==> config.mk <==
export PLATFORM = asap7
export DESIGN_NAME = fp16_subtractor
export DESIGN_NICKNAME = d
export VERILOG_FILES = /design/src/rtl/fp16_subtractor.sv
export SDC_FILE = /design/constraint.sdc
export NUM_CORES = 1
export LEC_CHECK = 0
export BUFFER_PORTS_ARGS = -buffer_cell BUFx4_ASAP7_75t_R
export CAP_MARGIN = 20
export CORE_UTILIZATION = 56
export CORNER = WC
export CTS_CLUSTER_SIZE = 28
export DETAILED_ROUTE_END_ITERATION = 12
export GPL_TIMING_DRIVEN = 0
export PLACE_DENSITY_LB_ADDON = 0.1
export SYNTH_ARGS = -nofsm -noshare
export SYNTH_HDL_FRONTEND = slang
export SYNTH_SLANG_ARGS = --single-unit
==> constraint.sdc <==
# times in ps, capacitances in fF
create_clock -name clk -period 870 [get_ports clk]
set_clock_uncertainty 15 [all_clocks]
set_input_delay 130.5 -clock clk [delete_from_list [all_inputs] [get_ports clk]]
set_output_delay 130.5 -clock clk [all_outputs]
set_load 3 [all_outputs]
==> src/rtl/fp16_subtractor.sv <==
// Multi-cycle IEEE-754 binary16 subtractor (x = a - b): subnormals flush to zero and results truncate.
// Valid/ready handshake on both sides; normalisation costs one cycle per left shift.
module fp16_subtractor (
  input  logic        clk,
  input  logic        rst,
  input  logic        in_valid,
  output logic        in_ready,
  input  logic [15:0] a,
  input  logic [15:0] b,
  output logic        out_valid,
  input  logic        out_ready,
  output logic [15:0] x
);

  typedef enum logic [2:0] {
    S_IDLE,
    S_ALIGN,
    S_SUB,
    S_NORM,
    S_DONE
  } state_t;

  state_t      state_q, state_d;
  logic [15:0] a_q, a_d;
  logic [15:0] b_q, b_d;
  logic [21:0] sig_big_q, sig_big_d;
  logic [21:0] sig_small_q, sig_small_d;
  logic [21:0] sig_q, sig_d;
  logic [5:0]  exp_q, exp_d;
  logic        sign_q, sign_d;
  logic        eff_sub_q, eff_sub_d;
  logic        zero_q, zero_d;
  logic        inf_q, inf_d;
  logic [15:0] x_q, x_d;

  // Alignment datapath: operates on the captured operands.
  logic [4:0]  a_exp, b_exp;
  logic [9:0]  a_man, b_man;
  logic [21:0] a_sig, b_sig;
  logic        nb_sign;
  logic        a_ge_b;
  logic [4:0]  exp_diff;
  logic [21:0] big_sig, small_sig, small_shifted;
  logic [4:0]  big_exp;
  logic        big_sign;

  assign a_exp   = a_q[14:10];
  assign b_exp   = b_q[14:10];
  assign a_man   = a_q[9:0];
  assign b_man   = b_q[9:0];
  assign nb_sign = ~b_q[15];

  // An exponent field of zero means the operand contributes nothing.
  assign a_sig = (a_exp == 5'd0) ? 22'd0 : {1'b0, 1'b1, a_man, 10'd0};
  assign b_sig = (b_exp == 5'd0) ? 22'd0 : {1'b0, 1'b1, b_man, 10'd0};

  assign a_ge_b    = (a_q[14:0] >= b_q[14:0]);
  assign big_sig   = a_ge_b ? a_sig : b_sig;
  assign small_sig = a_ge_b ? b_sig : a_sig;
  assign big_exp   = a_ge_b ? a_exp : b_exp;
  assign big_sign  = a_ge_b ? a_q[15] : nb_sign;
  assign exp_diff  = a_ge_b ? (a_exp - b_exp) : (b_exp - a_exp);

  assign small_shifted = (exp_diff >= 5'd22) ? 22'd0 : (small_sig >> exp_diff);

  // Significand combine and normalisation helpers.
  logic [21:0] sum;
  logic [5:0]  exp_inc;
  logic        need_shift;

  assign sum     = eff_sub_q ? (sig_big_q - sig_small_q) : (sig_big_q + sig_small_q);
  assign exp_inc = exp_q + 6'd1;

  assign need_shift = !zero_q && !inf_q && !sig_q[20] && (sig_q != 22'd0) && (exp_q > 6'd1);

  always_comb begin
    state_d     = state_q;
    a_d         = a_q;
    b_d         = b_q;
    sig_big_d   = sig_big_q;
    sig_small_d = sig_small_q;
    sig_d       = sig_q;
    exp_d       = exp_q;
    sign_d      = sign_q;
    eff_sub_d   = eff_sub_q;
    zero_d      = zero_q;
    inf_d       = inf_q;
    x_d         = x_q;

    case (state_q)
      S_IDLE: begin
        if (in_valid) begin
          a_d     = a;
          b_d     = b;
          state_d = S_ALIGN;
        end
      end

      S_ALIGN: begin
        sig_big_d   = big_sig;
        sig_small_d = small_shifted;
        exp_d       = {1'b0, big_exp};
        sign_d      = big_sign;
        eff_sub_d   = a_q[15] ^ nb_sign;
        state_d     = S_SUB;
      end

      S_SUB: begin
        zero_d = 1'b0;
        inf_d  = 1'b0;
        if (sum == 22'd0) begin
          zero_d = 1'b1;
          sig_d  = 22'd0;
        end else if (sum[21]) begin
          sig_d = sum >> 1;
          exp_d = exp_inc;
          inf_d = (exp_inc >= 6'd31);
        end else begin
          sig_d = sum;
        end
        state_d = S_NORM;
      end

      S_NORM: begin
        if (need_shift) begin
          sig_d = sig_q << 1;
          exp_d = exp_q - 6'd1;
        end else begin
          if (zero_q) begin
            x_d = 16'h0000;
          end else if (inf_q) begin
            x_d = {sign_q, 5'h1F, 10'h000};
          end else if (!sig_q[20]) begin
            // Ran out of exponent range before reaching the hidden bit.
            x_d = {sign_q, 15'h0000};
          end else begin
            x_d = {sign_q, exp_q[4:0], sig_q[19:10]};
          end
          state_d = S_DONE;
        end
      end

      S_DONE: begin
        if (out_ready) begin
          state_d = S_IDLE;
        end
      end

      default: state_d = S_IDLE;
    endcase
  end

  always_ff @(posedge clk) begin
    if (rst) begin
      state_q     <= S_IDLE;
      a_q         <= 16'h0000;
      b_q         <= 16'h0000;
      sig_big_q   <= 22'd0;
      sig_small_q <= 22'd0;
      sig_q       <= 22'd0;
      exp_q       <= 6'd0;
      sign_q      <= 1'b0;
      eff_sub_q   <= 1'b0;
      zero_q      <= 1'b0;
      inf_q       <= 1'b0;
      x_q         <= 16'h0000;
    end else begin
      state_q     <= state_d;
      a_q         <= a_d;
      b_q         <= b_d;
      sig_big_q   <= sig_big_d;
      sig_small_q <= sig_small_d;
      sig_q       <= sig_d;
      exp_q       <= exp_d;
      sign_q      <= sign_d;
      eff_sub_q   <= eff_sub_d;
      zero_q      <= zero_d;
      inf_q       <= inf_d;
      x_q         <= x_d;
    end
  end

  assign in_ready  = (state_q == S_IDLE);
  assign out_valid = (state_q == S_DONE);
  assign x         = x_q;

endmodule
==> results of run 1 <==
==> per-layer routing <==
layer / up-vias / share of wire [%] / wire length, µm
M5: 4 / 1.2 / 35
M1: 4162 / - / -
M2: 5821 / 39 / 1190
M3: 601 / 51 / 1560
M7: - / 0 / 0
M6: 0 / 0 / 0
M4: 45 / 8.3 / 252
==> final cells by class <==
class,instances,area [µm²],area share [%]
Clock inverter,7,1.12,0.738
Multi-Input combinational cell,787,88.5,58.2
Buffer,131,10.1,6.63
Clock buffer,25,6.18,4.07
Inverter,74,3.25,2.14
Timing Repair Buffer,63,6.11,4.02
Tap cell,114,3.32,2.19
Sequential cell,115,33.5,22.1
==> how the worst max path moves through the flow <==
| stage | end | startpoint | depth (start not counted) | slack (ps) |
|---|---|---|---|---|
| after floorplan | sig_q[9] | eff_sub_q | 17 | 14 |
| after global placement | sig_q[9] | eff_sub_q | 17 | -71 |
| after global routing | sig_q[15] | sig_small_q[2] | 15 | 2 |
| after detailed placement | sig_q[9] | eff_sub_q | 17 | -75 |
| final | exp_q[1] | sig_small_q[1] | 14 | 25 |
| after CTS | sig_q[15] | sig_small_q[7] | 13 | 0.3 |
==> registers in the layout (all words and copies together), names as in the netlist <==
signal       cells
sig_q           22
sig_small_q     21
a_q             16
b_q             16
x               16
sig_big_q       11
exp_q            6
state_q          3
eff_sub_q        1
inf_q            1
sign_q           1
zero_q           1
==> what timing repair did <==
action	CTS	global route
gates resized for setup	8	4
pin swaps	1	2
setup buffers	2	9
setup endpoints to repair	29	30
==> cells in the final DEF, fill, tap and decap left out, types with 44 or more instances in the layout <==
| master | instances |
|---|---|
| BUFx2 | 132 |
| DFFHQNx1 | 115 |
| OA211x2 | 90 |
| AO21x1 | 82 |
| INVx1 | 73 |
| NAND2x1 | 71 |
| OR3x1 | 65 |
| AND2x2 | 55 |
| BUFx4 | 53 |
| OA21x2 | 44 |
==> worst register-to-register path, stage by stage (launching register included) <==
cell and delay (ps):
DFFHQNx1 95, AND5x1 78, BUFx3 52, AO31x2 49, XNOR2x2 43, INVx1 18, FAx1 44, NAND2x1 24
AO32x1 54, OA211x2 59, OA221x2 69, XOR2x2 65, OA21x2 60, OA211x2 66, AOI211x1 27
==> logic make-up after synthesis <==
logic type / count (synthesis) / share of synthesized area [%]
AOI/OAI and AO/OA: 389 / 35.4
and+or+nand+nor: 337 / 23.0
buffers and inverters: 205 / 9.68
DFF: 115 / 24.8
xor gates and xnor gates: 49 / 5.82
adders and majority gates: 12 / 1.22
==> through the flow <==
stage	setup TNS (ps)	setup slack (ps)	std cells
floorplan	0	13.6	1107
global placement	-1049	-71.2	1273
detailed placement	-1140	-75.1	1273
CTS	0	0.329	1307
global route	0	2.36	1316
finish	0	25.3	1316
==> summary.md, run 1 <==
| Metric | Value |
|---|---|
| Worst r2r src | sig_small_q[1] |
| Starting Density | 56.6% |
| DRC Markers | 0 |
| Worst skew pair latency | 125 ps |
| Placement Cell Area | 144 µm² |
| Die Footprint | 307 µm² |
| Crit-path leading delay family | compound AO/OA/AOI/OAI gates |
| Max-Cap Viols | 0 |
| Fin. Hold Viols | 0 |
| Fill count | 1318 |
| Iter 0 DRT Violations | 307 |
| CTS root buf | BUFx4 |
| CTS Sinks | 115 |
| Cells along the critical path | AND5x1 -> BUFx3 -> AO31x2 -> XNOR2x2 -> INVx1 -> FAx1 -> NAND2x1 -> AO32x1 -> OA211x2 -> OA221x2 -> XOR2x2 -> OA21x2 -> OA211x2 -> AOI211x1 |
| CP max stage delay | 95 ps |
| Vias per cell | 8.08 |
| Port buffer count | 52 |
| Layout net count | 1226 |
| Setup CP Type | reg2reg |
| Global-route wire length before repair | 4780 µm |
| Row cnt | 57 |
| CTS buffer count | 17 |
| Worst min path class | in2reg |
| Crit share post-route | 97.1% |
| Clock-pin transition on the worst setup and hold timing paths | 23 ps |
| Synth warn | 1 |
| Hold endpoint | state_q[2] |
| Final core utilization | 63.8% |
| Routed WL | 3040 µm |
| Crit start category | flip-flop |
| Share of cells above drive strength 1 | 43.8% |
| Max_slew headroom | 56.8% |
| Bufs and invs on worst path | 2 |
| Io pins | 54 |
| TritonCTS clock tree | done |
| HP Start | out_ready |
| Core area | 239 µm² |
| Hpwl dp | 2390 µm |
| Cell Area, Synth | 135 µm² |
| Highest clock rate | 1180 MHz |
| Total GRT Usage | 12.0% |
| CTS max path bufs | 2 |
| CP Capture Type | flip-flop |
| Cells after synthesis | 1107 |
| Vias in the first global route | 9415 |
| Grt total ovfl | 0 |
| Post-synth top flop | DFFHQNx1 |
| Post-synth top area cell | DFFHQNx1 |
| Arr. time, crit path | 925 ps |
| M4 usage | 2.58% |
| Final setup violation count | 0 |
| Ranking of synthesized cells by area | DFFHQNx1, OA211x2, BUFx2 |
| Worst EP required | 950 ps |
| Routed wire per std cell | 2.31 µm |
| Vias post-DR | 10633 |
| Worst-Margin Slew | 138 ps |
| Crit Path Max Fanout | 10 |
| Grt M2 use | 28.7% |
| Mapped Nets | 1144 |
| Top post-synthesis cells by count | BUFx2, DFFHQNx1, OA211x2, AO21x1, INVx1 |
| Asr flop ratio synth | 0% |
| Cell mode on critical path | OA211x2 |
| Post-synthesis sequential area ratio | 24.8% |
| Mean area per synthesized cell | 0.122 µm² |
| RD Place Congestion | 0.607 |
| Synth Register Bits | 115 |
| Share of the synthesized area in the top cell type | 24.8% |
| WHS Path Cells | 3 |
| Register-to-Register Path Depth | 14 |
| Largest net degree at the start of global routing | 17 |
| Hold WS | 37.1 ps |
| Grt peak-use layer | M2 |
| Post-route design area | 152 µm² |
| Die H | 17.5 µm |
| Die width | 17.5 µm |
| H-tree depth | 4 |
| Most instantiated library cell after synthesis | BUFx2 |
| Synth unique cells | 44 |
| Ant diodes | 0 |
| RSZ-0062 raised after global routing | no |
| Post-route ant nets | 0 |
| CTS Hold Bufs | 0 |
| P&R area growth vs syn | 12.6% |
| Slowest-stage cell, CP | DFFHQNx1 |
| Post-route minimum period | 845 ps |
| Reg-to-reg endpoint | exp_q[1] |
| 1st-pass router iterations | 5 |
| Fin. max-slew vios | 0 |
| M3 Resource Use GR | 25.3% |
| Status | finished, final reports clean |
| R2R Setup Slk | 25 ps |
Power of run 1 is left out: the tool's default activity adds up to more than one toggle a clock period on the data nets, which glitch-free logic cannot reach.
==> run 2: changes to the inputs <==
Settings changed: CELL_PAD_IN_SITES_DETAIL_PLACEMENT from default to 2, CELL_PAD_IN_SITES_GLOBAL_PLACEMENT from default to 2, CORE_UTILIZATION 56 to 37, CTS_CLUSTER_SIZE 28 to 10.
==> summary.md, run 2 (same netlist as run 1, synthesis figures left out) <==
| Metric | Value |
|---|---|
| Status | finished, final reports clean |
| Core area | 360 µm² (+51%) |
| Max FFs per register | 22 (unchanged) |
| H-tree depth | 4 (unchanged) |
| Routed WL | 3750 µm (+23%) |
| Die H | 21.1 µm (+20%) |
| Placement Cell Area | 144 µm² (+0.53%) |
| Hpwl dp | 2960 µm (+24%) |
| Die Footprint | 445 µm² (+45%) |
| Routed wire per std cell | 2.77 µm (+20%) |
| Max-Cap Viols | 0 (unchanged) |
| Worst min path class | in2reg |
| Top flop regs | sig_q (22), sig_small_q (21) |
| Post-route ant nets | 0 (unchanged) |
| Row cnt | 70 (+23%) |
| Arr. time, crit path | 941 ps (+16 ps) |
| Global-route wire length before repair | 5660 µm (+18%) |
| Final Non-Filler Cells | 1354 (+2.9%) |
| 1st-pass router iterations | 4 (-1) |
| Vias per cell | 7.95 (-1.6%) |
| Placed cell count | 1299 (+2.0%) |
| TritonCTS clock tree | done |
| Port buffer count | 52 (unchanged) |
| Max_slew headroom | 55.7% (-1.1 points) |
| Total GRT Usage | 10.0% (-2.0 points) |
| Iter 0 DRT Violations | 206 (-33%) |
| Most flop-heavy register | sig_q |
| Worst EP required | 959 ps (+9 ps) |
| Highest clock rate | 1170 MHz (-0.84%) |
| Starting Density | 37.5% (-19 points) |
| Grt total ovfl | 0 (unchanged) |
| Worst-Margin Slew | 142 ps (+3.52 ps) |
| Fin. Hold Viols | 0 (unchanged) |
| Post-route design area | 153 µm² (+0.31%) |
| Clock-pin transition on the worst setup and hold timing paths | 24 ps (about the same) |
| Largest net degree at the start of global routing | 17 (unchanged) |
| CTS buffer count | 17 (unchanged) |
| Crit start category | flip-flop |
| Worst skew pair latency | 129 ps (+4 ps) |
| Fin. max-slew vios | 0 (unchanged) |
| P&R area growth vs syn | 12.9% |
| Setup CP Type | reg2reg |
| CP Capture Type | flip-flop |
| Most frequent cells in the layout | BUFx2, DFFHQNx1, OA211x2 |
| CTS Hold Bufs | 0 (unchanged) |
| Ant diodes | 0 (unchanged) |
| Vias in the first global route | 10200 (+8.3%) |
| Crit Path Max Fanout | 10 (unchanged) |
| RD Place Congestion | 0.573 (-5.5%) |
| Most common cell after layout, fill and taps aside | BUFx2 |
| Setup TNS Final | 0 ps (unchanged) |
| DRC Markers | 0 (unchanged) |
| Post-route minimum period | 852 ps (+7.17 ps) |
| CTS max path bufs | 2 (unchanged) |
| Layout net count | 1238 (+0.98%) |
| CTS root buf | BUFx4 |
| CTS Sinks | 115 (unchanged) |
| Io pins | 54 (unchanged) |
| RSZ-0062 raised after global routing | yes |
| Final setup violation count | 0 (unchanged) |
| Die width | 21.1 µm (+20%) |
| Crit share post-route | 97.9% (+0.82 points) |
| Share of cells above drive strength 1 | 44.6% (+0.72 points) |
| Vias post-DR | 10766 (+1.3%) |
run 2: what timing repair did:
action / 4_1_cts / 5_1_grt
setup buffers: 8 / 14
gates resized for setup: 10 / 8
setup endpoints to repair: 30 / 26
pin swaps: 2 / 5
cloned: 0 / 1
run 2: layer usage:
metal,GRT usage [%],wire (µm),vias up
M7,0,0,-
M6,0,0,0
M5,1.64,46,0
M4,2.03,160,43
M3,21.0,1890,318
M2,23.7,1650,6219
M1,-,-,4186
run 2: layout make-up:
cell class                 count  area [µm²]
inverter                      74        3.25
clock buffer                  21        4.65
sequential                   115        33.5
buffer                       131        10.2
fill                        2302         208
multi-input combinational    787        88.5
timing repair buffer          75        7.09
clock inverter                11        1.24
tap                          140        4.08
run 2: worst max-delay path: stages, from the launching register on:
cell	delay [ps]
DFFHQNx1	79
BUFx4f	37
AND4x2	71
AND4x2	78
BUFx4f	47
AO22x2	47
NOR2x1	32
MAJx2	57
OR4x1	62
OA221x2	70
XOR2x2	67
BUFx6f	45
OR2x2	37
OA211x2	55
OAI21x1	20
run 2: worst paths after layout:
path,from,to,slack (ps),cells after the start
hold / removal,out_ready,state_q[2],34,3
hold reg to reg,sig_q[4],sig_q[4],82,1
setup / recovery,sig_small_q[9],sig_q[13],18,14
setup reg to reg,sig_small_q[9],sig_q[13],18,14
run 2: metrics by stage:
| step | utilization (%) | setup WS (ps) | hold slack [ps] |
|---|---|---|---|
| after floorplan | - | 13.6 | 66.7 |
| after global placement | 40.1 | -94.5 | 80.0 |
| after detailed placement | 40.1 | -99.4 | 78.2 |
| after CTS | 42.0 | 1.74 | 28.3 |
| after global routing | 42.3 | -5.28 | 23.8 |
| final | 42.3 | 18.2 | 33.9 |
Power of run 2 is left out for the same reason.
==> run 3: changes to the inputs <==
Settings changed: CTS_CLUSTER_SIZE 10 to default, REMOVE_ABC_BUFFERS from default to 1.
==> summary.md, run 3 (same netlist as run 1, synthesis figures left out) <==
| Metric | Value |
|---|---|
| Status | finished, final reports clean |
| Most common cell after layout, fill and taps aside | DFFHQNx1 |
| Clock-pin transition on the worst setup and hold timing paths | 22 ps (-2 ps) |
| Crit share post-route | 97.3% (-0.61 points) |
| Worst r2r src | sig_small_q[0] |
| CTS buffer count | 17 (unchanged) |
| CTS max path bufs | 2 (unchanged) |
| Post-route minimum period | 847 ps (-5.30 ps) |
| Vias post-DR | 10138 (-5.8%) |
| Vias per cell | 8.00 (+0.55%) |
| Share of cells above drive strength 1 | 40.8% (-3.8 points) |
| CP max stage delay | 103 ps (+24 ps) |
| Cell mode on critical path | BUFx2 |
| Fill count | 2206 (-4.2%) |
| CTS root buf | BUFx4 |
| Routed wire per std cell | 2.65 µm (-4.6%) |
| Critical path launch point | sig_small_q[0] |
| Crit start category | flip-flop |
| Setup ws final | 23.5 ps (+5.30 ps) |
| Worst-Margin Slew | 297 ps (+156 ps) |
| Top flop regs | sig_q (22), sig_small_q (21) |
| Crit Path Max Fanout | 6 (-4) |
| HP Start | out_ready |
| Die Footprint | 445 µm² (unchanged) |
| Post-route ant nets | 0 (unchanged) |
| Fin. max-slew vios | 0 (unchanged) |
| TritonCTS clock tree | done |
| Worst min path class | in2reg |
| Port buffer count | 53 (+1.9%) |
| 1st-pass router iterations | 3 (-1) |
| Sequential Area | 33.6 µm² (+0.13%) |
| Fin. Hold Viols | 0 (unchanged) |
| Layout net count | 1153 (-6.9%) |
| Bufs and invs on worst path | 2 (-1) |
| Most frequent cells in the layout | DFFHQNx1, OA211x2, AO21x1 |
| CTS Sinks | 115 (unchanged) |
| Ant diodes | 0 (unchanged) |
| Hold WS | 32.8 ps (-1.08 ps) |
| Core area | 360 µm² (unchanged) |
| Worst EP required | 958 ps (about the same) |
| Max_slew headroom | 7.13% (-49 points) |
| Max-Cap Viols | 0 (unchanged) |
| Setup CP Type | reg2reg |
| Routed WL | 3360 µm (-11%) |
| Starting Density | 37.5% (unchanged) |
| Cells along the critical path | AND5x2 -> AND4x2 -> BUFx2 -> NOR2x1 -> OR5x1 -> OR4x1 -> OA221x2 -> XOR2x2 -> BUFx2 -> OR2x2 -> OA211x2 -> OAI21x1 |
| Post-route design area | 148 µm² (-2.8%) |
| Largest net degree at the start of global routing | 51 (+34) |
| Io pins | 54 (unchanged) |
| H-tree depth | 4 (unchanged) |
| Die H | 21.1 µm (unchanged) |
| CP Capture Type | flip-flop |
| Worst skew pair latency | 127 ps (-2 ps) |
| Final Non-Filler Cells | 1268 (-6.4%) |
| Placed cell count | 1186 (-8.7%) |
| Final setup violation count | 0 (unchanged) |
| Slowest-stage cell, CP | OR5x1 |
| Iter 0 DRT Violations | 232 (+13%) |
| Arr. time, crit path | 934 ps (-6 ps) |
| Hpwl dp | 2480 µm (-16%) |
| Total GRT Usage | 9.09% (-0.95 points) |
| Placement Cell Area | 138 µm² (-4.7%) |
| Die width | 21.1 µm (unchanged) |
| Row cnt | 70 (unchanged) |
| P&R area growth vs syn | 9.80% |
| Max FFs per register | 22 (unchanged) |
| Crit-path leading delay family | simple AND/OR/NAND/NOR gates |
| Multi-input gate area | 89.2 µm² (+0.81%) |
| Highest clock rate | 1180 MHz (+0.63%) |
| Grt total ovfl | 0 (unchanged) |
| Global-route wire length before repair | 5260 µm (-7.1%) |
| DRC Markers | 0 (unchanged) |
| Vias in the first global route | 9723 (-4.7%) |
| RD Place Congestion | 0.537 (-6.3%) |
| Most flop-heavy register | sig_q |
| DP Worst Slack | -158 ps (-58.2 ps) |
[run 3: cell types whose count changed in the layout (fill, tap and decap cells not counted), moves of 2 or more]
cell,before,now
INVx5,5,2
XOR2x1,0,2
BUFx3,2,9
BUFx12f,0,3
DFFHQNx1,115,112
BUFx2,140,38
DFFHQNx2,0,3
BUFx6f,7,16
[run 3: metrics by stage]
stage          util [%]  setup TNS [ps]
3_5_place_dp       38.2           -3242
5_1_grt            41.2           -6.22
6_report           41.2               0
2_1_floorplan         -           -4722
4_1_cts            40.3               0
3_3_place_gp       37.4          -12140
[run 3: worst min-delay path, delay by kind of cell]
family                 cells  cell delay, ps
buffers and inverters      1              27
and+or+nand+nor            1              23
AOI/OAI and AO/OA          1              13
[run 3: metal layers]
metal,share of wire [%],vias to the layer above,GRT usage [%],routed length [µm]
M7,0,-,0,0
M6,0,0,0,0
M5,1.4,0,1.51,47
M4,4.0,52,2.38,134
M3,52,258,19.5,1750
M2,42,5811,20.4,1420
M1,-,4017,-,-
[run 3: path summary, 6_finish.rpt]
path	endpoint	slack (ps)	cells past startpoint
max	sig_q[13]	23	12
min	state_q[2]	33	3
max reg2reg	sig_q[13]	23	12
min reg2reg	sig_q[5]	83	1
[run 3: cell type report]
class,count,area share [%]
clock buffers,28,3.84
well taps,140,2.75
flip-flops and latches,115,22.6
multi-input cells,790,60.1
inverters,74,2.24
clock inverters,3,0.167
repair buffers,118,8.21
[run 3: timing repair]
| action | in CTS | in global routing |
|---|---|---|
| setup endpoints to repair | 33 | 25 |
| setup buffers | 10 | 36 |
| endpoints found under the hold margin | 0 | 0 |
| hold buffers | 0 | 0 |
| pin swaps | 2 | 5 |
| resized for setup | 7 | 5 |
| gates cloned | 2 | 1 |
Power of run 3 is left out for the same reason.
